### config.mk
export PLATFORM = asap7
export DESIGN_NAME = adc_spi_responder
export DESIGN_NICKNAME = d
export VERILOG_FILES = /design/src/rtl/adc_resp_pkg.sv /design/src/rtl/spi_pin_sync.sv /design/src/rtl/adc_spi_responder.sv
export SDC_FILE = /design/constraint.sdc
export NUM_CORES = 1
export LEC_CHECK = 0
export ABC_AREA = 1
export BUFFER_PORTS_ARGS = -buffer_cell BUFx4_ASAP7_75t_R
export CAP_MARGIN = 20
export CORE_ASPECT_RATIO = 0.9
export CORE_MARGIN = 1
export CORE_UTILIZATION = 55
export CORNER = BC
export DETAILED_ROUTE_END_ITERATION = 16
export HOLD_SLACK_MARGIN = 3.0
export PLACE_DENSITY = 0.75
export SYNTH_ARGS = -nofsm -noshare
export SYNTH_HDL_FRONTEND = slang
export SYNTH_SLANG_ARGS = --single-unit
### constraint.sdc
# times in ps, capacitances in fF
create_clock -name clk -period 170 [get_ports clk]
set_clock_uncertainty 15 [all_clocks]
set_input_delay 25.5 -clock clk [delete_from_list [all_inputs] [get_ports clk]]
set_output_delay 25.5 -clock clk [all_outputs]
set_load 0.5 [all_outputs]
### src/rtl/adc_resp_pkg.sv
// Shared types and frame geometry for the ADC SPI responder model.
// Frame = LEAD_ZEROS zero bits followed by a DATA_W conversion, MSB first.
package adc_resp_pkg;

    localparam int N_CH       = 8;
    localparam int CH_W       = 3;
    localparam int DATA_W     = 12;
    localparam int LEAD_ZEROS = 4;
    localparam int FRAME_BITS = LEAD_ZEROS + DATA_W;
    localparam int ADDR_HI    = 13;
    localparam int ADDR_LO    = 11;

    typedef enum logic [1:0] {
        IDLE,
        ACTIVE,
        DONE
    } state_t;

    function automatic logic [FRAME_BITS-1:0] pad_sample(input logic [DATA_W-1:0] sample);
        return {{LEAD_ZEROS{1'b0}}, sample};
    endfunction

endpackage

### src/rtl/spi_pin_sync.sv
// Synchronises the asynchronous SPI pins into the clk domain and flags
// rising/falling edges of cs_n and sclk. SYNC_STAGES must be at least 2.
module spi_pin_sync #(
    parameter int SYNC_STAGES = 2
) (
    input  logic clk,
    input  logic cs_n,
    input  logic sclk,
    input  logic din,
    output logic cs_n_s,
    output logic din_s,
    output logic cs_fall,
    output logic cs_rise,
    output logic sclk_rise,
    output logic sclk_fall
);

    logic [SYNC_STAGES-1:0] cs_sync;
    logic [SYNC_STAGES-1:0] sclk_sync;
    logic [SYNC_STAGES-1:0] din_sync;
    logic                   cs_prev;
    logic                   sclk_prev;

    // NOTE: these flops are deliberately not reset; they keep tracking the pins through
    // reset, so releasing reset never fabricates an edge from a forced reset value.
    always_ff @(posedge clk) begin
        cs_sync   <= {cs_sync[SYNC_STAGES-2:0], cs_n};
        sclk_sync <= {sclk_sync[SYNC_STAGES-2:0], sclk};
        din_sync  <= {din_sync[SYNC_STAGES-2:0], din};
        cs_prev   <= cs_sync[SYNC_STAGES-1];
        sclk_prev <= sclk_sync[SYNC_STAGES-1];
    end

    assign cs_n_s    = cs_sync[SYNC_STAGES-1];
    assign din_s     = din_sync[SYNC_STAGES-1];
    assign cs_fall   = cs_prev & ~cs_sync[SYNC_STAGES-1];
    assign cs_rise   = ~cs_prev & cs_sync[SYNC_STAGES-1];
    assign sclk_rise = ~sclk_prev & sclk_sync[SYNC_STAGES-1];
    assign sclk_fall = sclk_prev & ~sclk_sync[SYNC_STAGES-1];

endmodule

### src/rtl/adc_spi_responder.sv
// SPI mode-3 responder modelling the 8-channel 12-bit ADC (pipelined channel select).
// Optional ADC_RESP_RAMP_EN: each completed frame increments the served channel's value.
module adc_spi_responder
    import adc_resp_pkg::*;
#(
    parameter int SYNC_STAGES = 2
) (
    input  logic        clk,
    input  logic        rst,
    input  logic        cs_n,
    input  logic        sclk,
    input  logic        din,
    output logic        dout,
    input  logic        ch_wr_en,
    input  logic [2:0]  ch_wr_addr,
    input  logic [11:0] ch_wr_data,
    output logic        frame_done,
    output logic        frame_err,
    output logic [2:0]  last_addr
);

    logic cs_n_s;
    logic din_s;
    logic cs_fall;
    logic cs_rise;
    logic sclk_rise;
    logic sclk_fall;

    spi_pin_sync #(
        .SYNC_STAGES(SYNC_STAGES)
    ) u_pin_sync (
        .clk      (clk),
        .cs_n     (cs_n),
        .sclk     (sclk),
        .din      (din),
        .cs_n_s   (cs_n_s),
        .din_s    (din_s),
        .cs_fall  (cs_fall),
        .cs_rise  (cs_rise),
        .sclk_rise(sclk_rise),
        .sclk_fall(sclk_fall)
    );

    state_t                  state;
    logic [FRAME_BITS-2:0]   shreg;      // bits still to send; the MSB is already on dout
    logic [ADDR_HI-1:0]      rx;         // only the bits that can still reach the address field
    logic [4:0]              bit_cnt;
    logic                    seen_rise;
    logic                    armed;      // cs_n seen high since reset
    logic [CH_W-1:0]         next_ch;
    logic [DATA_W-1:0]       bank [N_CH];
    logic [FRAME_BITS-1:0]   load_word;
    logic                    frame_start;
    logic                    frame_complete;

    assign load_word      = pad_sample(bank[next_ch]);
    assign frame_start    = (state == IDLE) && cs_fall && armed;
    assign frame_complete = (state == ACTIVE) && !cs_rise && sclk_rise
                            && (bit_cnt == 5'(FRAME_BITS - 1));

    // NOTE: non-blocking updates only, so every branch and the bank logic see pre-edge
    // values; the ramp below relies on next_ch still naming the served channel.
    always_ff @(posedge clk) begin
        if (rst) begin
            state      <= IDLE;
            shreg      <= '0;
            rx         <= '0;
            bit_cnt    <= '0;
            seen_rise  <= 1'b0;
            armed      <= 1'b0;
            next_ch    <= '0;
            dout       <= 1'b0;
            frame_done <= 1'b0;
            frame_err  <= 1'b0;
            last_addr  <= '0;
        end else begin
            frame_done <= 1'b0;
            frame_err  <= 1'b0;
            case (state)
                IDLE: begin
                    dout <= 1'b0;
                    if (cs_n_s)
                        armed <= 1'b1;
                    // sclk edges coinciding with the start are dropped here by construction
                    if (frame_start) begin
                        state     <= ACTIVE;
                        dout      <= load_word[FRAME_BITS-1];
                        shreg     <= load_word[FRAME_BITS-2:0];
                        bit_cnt   <= '0;
                        seen_rise <= 1'b0;
                    end
                end
                ACTIVE: begin
                    if (cs_rise) begin
                        state     <= IDLE;
                        dout      <= 1'b0;
                        frame_err <= 1'b1;
                    end else if (sclk_rise) begin
                        rx        <= {rx[ADDR_HI-2:0], din_s};
                        bit_cnt   <= bit_cnt + 5'd1;
                        seen_rise <= 1'b1;
                        if (frame_complete) begin
                            state      <= DONE;
                            dout       <= 1'b0;
                            next_ch    <= rx[ADDR_HI-1:ADDR_LO-1];
                            last_addr  <= rx[ADDR_HI-1:ADDR_LO-1];
                            frame_done <= 1'b1;
                        end
                    end else if (sclk_fall && seen_rise) begin
                        dout  <= shreg[FRAME_BITS-2];
                        shreg <= {shreg[FRAME_BITS-3:0], 1'b0};
                    end
                end
                DONE: begin
                    dout <= 1'b0;
                    if (cs_rise)
                        state <= IDLE;
                end
                default: begin
                    state <= IDLE;
                    dout  <= 1'b0;
                end
            endcase
        end
    end

    // NOTE: the bank is a small flop array rather than a RAM, so it is reset like any register.
    always_ff @(posedge clk) begin
        if (rst) begin
            for (int i = 0; i < N_CH; i++)
                bank[i] <= '0;
        end else begin
`ifdef ADC_RESP_RAMP_EN
            if (frame_complete)
                bank[next_ch] <= bank[next_ch] + DATA_W'(1);
`endif
            // placed last so a same-cycle host write overrides the ramp
            if (ch_wr_en)
                bank[ch_wr_addr] <= ch_wr_data;
        end
    end

endmodule
# Word level (Yosys, flattened, before mapping)

Memories as Yosys holds them, arrays and structs flattened. A register that Yosys moved wholly into a read port is not among the register bits.
Cells that the tools add are included.

RAM bits: 96
Register bits after elaboration: 51
Output and inout bits: 6
Bits of input ports: 21
Memories: 1
Logic and storage cells: 95

Muxes and demuxes: 34
Equal/unequal tests: 12
Bitwise operators: 11
Reductions and logical operators: 21
$add $sub $neg: 1

Memory list:

| memory | words | bits a word | read ports | clocked after memory_dff | wr ports | RTL line                | text |
|---|---|---|---|---|---|---|---|
| bank   | 8     | 12          | 1          | 1                        | 8        | adc_spi_responder.sv:51 | `logic [DATA_W-1:0] bank [N_CH];` |

Operators with widths:

| cell                | count |
|---|---|
| $mux 15             | 4 |
| $pmux 15 s2         | 1 |
| $mux 5              | 3 |
| $mux 1              | 14 |
| $mux 12             | 1 |
| $reduce_and 4->1    | 3 |
| $reduce_or 12->1    | 1 |
| $mux 2              | 5 |
| $ne 2x2->1 const B  | 5 |
| $pmux 5 s2          | 1 |
| $mux 3              | 3 |
| $not 1->1           | 7 |
| $logic_and 1x1->1   | 6 |
| $ne 3x3->1 const B  | 2 |
| $pmux 2 s3          | 1 |
| $add 5x1->5 const B | 1 |
| $eq 5x4->1 const B  | 1 |
| $reduce_and 5->1    | 1 |
| $and 1x1->1         | 4 |
| $ne 2x1->1 const B  | 2 |
| $reduce_and 2->1    | 2 |
| $reduce_bool 2->1   | 2 |
| $reduce_or 4->1     | 1 |
| $reduce_and 3->1    | 1 |
| other kinds (7)     | 7 |

# Longest topological paths before layout

Word-level depth: 10
Depth in mapped cells: 9
Mapped depth without buffers: 8

# By module

Synthesis repeated with hierarchy kept, for this count alone.

Cells, all modules: 699
Area total of the unflattened synthesis: 99.975 µm²

Modules (own cells, without submodules):

| module            | area an instance (µm²) | instances | cells each | sequential area each (µm²) |
|---|---|---|---|---|
| adc_spi_responder | 96.709                 | 1         | 679        | 41.407 |
| spi_pin_sync      | 3.266                  | 1         | 20         | 2.333 |

# Worst setup path after synthesis

No wires, ideal clock.

Path kind: reg-to-reg
Start point: register state[0]
End point: register rx[10]
Period minus slack after synthesis: 197.8 ps
Buffers on the path: 2
Path slack: -27.8 ps
Data required time: 139.9 ps
Cell stages (with the launch flop): 9
Arrival time: 167.7 ps
Path through: DFFHQNx1 INVx2 NAND2x1 BUFx3 NOR2x2 NAND2x2 BUFx3 OA21x2 OA21x2

Word-level cells in the longest chain between the ends: 2

Ends and longest elaborated chain:

| item                       | RTL line                | text |
|---|---|---|
| start: declaration         | adc_spi_responder.sv:44 | `state_t state;` |
| start signal: assignment   | adc_spi_responder.sv:65 | `state <= IDLE;` |
| start signal: assignment   | adc_spi_responder.sv:86 | `state <= ACTIVE;` |
| start signal: assignment   | adc_spi_responder.sv:95 | `state <= IDLE;` |
| $eq 2x1->1                 | adc_spi_responder.sv:79 | `case (state)` |
| $reduce_and 3->1 (no line) | n/a                     |  |
| end signal: assignment     | adc_spi_responder.sv:99 | `rx <= {rx[ADDR_HI-2:0], din_s};` |
| end: declaration           | adc_spi_responder.sv:46 | `logic [ADDR_HI-1:0] rx;` |

Every way passes these cells.
A chain may end at the register's enable or synchronous reset.

# Worst setup path in the final report

Start point: register u_pin_sync.cs_sync[1]
End point: register shreg[10]

Word-level cells in the longest chain between the ends: 6
Elaborated cells between the ends (all ways): 8
Classes of those cells: eq/ne: 2; bitwise: 3; reduce/logical: 3

Ends and longest elaborated chain:

| item                           | RTL line                 | text |
|---|---|---|
| start: declaration             | spi_pin_sync.sv:18       | `logic [SYNC_STAGES-1:0] cs_sync;` |
| start signal: assignment       | spi_pin_sync.sv:27       | `cs_sync <= {cs_sync[SYNC_STAGES-2:0], cs_n};` |
| $not 1->1                      | spi_pin_sync.sv:36       | `assign cs_fall = cs_prev & ~cs_sync[SYNC_STAGES-1];` |
| $and 1x1->1                    | spi_pin_sync.sv:36       |  |
| $logic_and 1x1->1 (2 in a row) | adc_spi_responder.sv:57  | `assign frame_start = (state == IDLE) && cs_fall && armed;` |
| $ne 2x2->1 (no line)           | n/a                      |  |
| $reduce_and 5->1 (no line) (*) | n/a                      |  |
| end signal: assignment         | adc_spi_responder.sv:88  | `shreg <= load_word[FRAME_BITS-2:0];` |
| end signal: assignment         | adc_spi_responder.sv:111 | `shreg <= {shreg[FRAME_BITS-3:0], 1'b0};` |
| end: declaration               | adc_spi_responder.sv:45  | `logic [FRAME_BITS-2:0] shreg;` |

Mark *: on every way between the ends. The rest lies on a longest branch, timed or not.

==> metrics <==
1st-pass router iterations=4; M4 wire length=161 µm; Antenna diodes=0; DRC Markers=0; final worst setup slack=-18.3 ps; outcome=complete, but fails checks; area share of fa/ha/maj cells after synthesis=0%; R2R depth=8; Max stage delay on crit path=55 ps; die area=244 µm²; Area Growth Syn to Fin=23.8%; Max Cap Violations=0; Ys Warns=1; gpl congestion=0.575; vias=6992; Clk Latency, worst-skew pair=64 ps; Tightest Pin Transition=66.5 ps; hpwl dp=1390 µm; Final period util=111%; first-pass GRT wire length=3310 µm; CP Data Required Time=205 ps; worst vdd ir=11.3 mV; Levels on crit path=8; Hold Crit Depth=5; Cells after Synth=730; CP most frequent cell=NAND2x2; vias per std cell=7.04; DRT M2 WL=786 µm; post-route minimum period=188 ps; final setup vio count=43; main combinational cell family by area after synthesis=compound AO/OA/AOI/OAI gates; Hold Crit Class=input pin to register; Remaining Overflow, GRT=0; post-route ant nets=0; RSZ-0062 raised after global routing=yes; #FFs+latches synth=150; post-synthesis simple-gate area fraction=15.0%; Routed WL=2030 µm; Final Max Slew Viols=0; Chip Width=16.4 µm; most frequent cells in the layout=147 x DFFHQNx1, 92 x AOI21x1, 85 x OAI21x1; CTS buffer count=17; Yosys cell types=26; crit path kind=register to register; worst path bufs/invs=2; Post-DP Area=111 µm²; Compound-Gate Fraction of Synth Area=34.7%; CTS sink cnt=150; Avg Inst Size Synth=0.140 µm²; WL per Instance=2.05 µm; violated checks=negative setup slack; vias in the first global route=6679; register area share after synthesis=42.9%; Crit Path Max Fanout=8; root buf cell=BUFx4; Hold Startpoint=ch_wr_en; R2R Path Start=u_pin_sync.cs_sync[1]$_DFF_P_; Initial Utilization=56.2%; xor/xnor share of the synthesized area=0%; Design Area, Final=126 µm²; largest net degree at the start of global routing=29; Crit. Startpoint=u_pin_sync.cs_sync[1]$_DFF_P_; CTS max path bufs=2; ys async rst share=0%; nets=907; # rows=47; CP Capture Type=register; crit path max-delay cell type=DFFHQNx2; Place WS=-22.3 ps; max_slew headroom=79.2%; CP delay by family, top=flip-flops; Post-Syn Nets=751; Critical Path Source Type=register; DRC violation total after the first TritonRoute iteration=100; pwr/cell area=26200 mW/mm²; WL M3=1050 µm; IO Pins=27; Final Hold Fails=0; CTS tree=built; Lkg Pwr=83.6 nW; Main synth FF type=DFFHQNx1; maximum clock frequency=5310 MHz; CORE AREA=182 µm²; Synth Cell Area=102 µm²; share of layout cells above drive strength 1=32.7%; I/O Buffers=26; critical path, cell by cell=INVx6 -> NAND2x2 -> NAND2x2 -> OAI21x1 -> BUFx6f -> NAND3x1 -> NAND2x1 -> AOI21x1; Die Span Y=14.9 µm; GRT Util Overall=10.6%; commonest non-fill, non-tap cell in the layout=DFFHQNx1; critical path arrival=223 ps; CTS H-tree depth=4; clock slew at reported path FFs=13 ps
==> report_power, final <==
part           total [mW]  internal [mW]  switching (mW)
logic               0.297          0.127           0.170
registers            1.41           1.38          0.0287
clock network        1.60           1.02           0.581
==> Yosys cell counts (2+ instances only) <==
master | n | area [µm²]
AOI21x1 | 92 | 10.7
AND3x1 | 5 | 0.437
BUFx2 | 29 | 2.11
NOR2x2 | 3 | 0.437
OAI21x1 | 85 | 9.91
INVx2 | 5 | 0.292
NAND3x1 | 11 | 1.76
OR2x2 | 10 | 0.875
BUFx3 | 16 | 1.40
AOI211x1 | 4 | 0.700
NAND2x2 | 5 | 0.729
OR4x1 | 2 | 0.204
INVx1 | 78 | 3.41
NOR2x1 | 35 | 3.06
AND2x2 | 7 | 0.612
OAI22x1 | 72 | 10.5
OA21x2 | 21 | 2.14
AO21x1 | 13 | 1.14
NAND2x1 | 81 | 7.09
DFFHQNx1 | 150 | 43.7
==> sequential cells by signal (all words and copies together), names as in the netlist, named ones only <==
signal,flops
armed,1
bank,96
bit_cnt,5
dout,1
frame_done,1
frame_err,1
next_ch,3
rx,13
seen_rise,1
shreg,15
state,2
u_pin_sync.cs_prev,1
u_pin_sync.cs_sync,2
u_pin_sync.din_sync,2
u_pin_sync.sclk_prev,1
u_pin_sync.sclk_sync,2
==> worst paths after layout <==
check	slack, ps	to
setup / recovery	-18	shreg[10]$_SDFFE_PP0P_
setup reg to reg	-18	shreg[10]$_SDFFE_PP0P_
hold reg to reg	14	u_pin_sync.sclk_sync[1]$_DFF_P_
hold / removal	6	bank[2][0]$_SDFFCE_PN0P_
==> worst register-to-register path, stage delays in order (launching register included) <==
cell and delay [ps]:
DFFHQNx2 55, INVx6 11, NAND2x2 9, NAND2x2 15, OAI21x1 15, BUFx6f 19, NAND3x1 18, NAND2x1 9
AOI21x1 9
==> cell type report <==
class	instances	area, µm²
clock inverter	8	0.962
timing repair buffer	182	17.2
inverter	84	4.01
sequential	150	43.8
timing repair inverter	1	0.0875
multi-input combinational	450	51.7
clock buffer	24	5.82
tap	94	2.74
fill	841	55.3
==> stage by stage <==
step	total power [mW]	hold slack (ps)	utilization [%]	TNS, ps	instances
after floorplan	1.63	1.30	-	-468	730
after global placement	1.70	13.2	61.3	-648	871
after detailed placement	1.70	13.7	61.3	-859	871
after CTS	3.30	5.47	68.9	-317	988
after global routing	3.37	4.70	69.5	-604	993
final	3.30	6.26	69.5	-452	993
==> cells by family (layout without fill, tap and decap cells) <==
group | count (synthesis) | in the layout
buffers and inverters | 131 | 299
AOI/OAI and AO/OA | 289 | 289
and+or+nand+nor | 160 | 161
DFF | 150 | 150
==> per-layer routing <==
| metal | share of wire (%) | up-vias | track usage, % |
|---|---|---|---|
| M1 | - | 2769 | - |
| M6 | 0 | 0 | 0 |
| M4 | 7.9 | 49 | 2.43 |
| M2 | 39 | 3859 | 25.0 |
| M3 | 51 | 315 | 21.6 |
| M5 | 2.0 | 0 | 2.50 |
| M7 | 0 | - | 0 |
==> what timing repair did <==
item                                    in CTS  in global routing
endpoints found under the setup margin      46                 46
hold buffers                                67                  0
pin swaps                                   10                 27
endpoints found under the hold margin      121                  0
gates cloned                                 2                  0
setup buffers                               16                  5
gates resized for setup                     16                 16
Note: power is estimated with default switching activity, not from simulation.
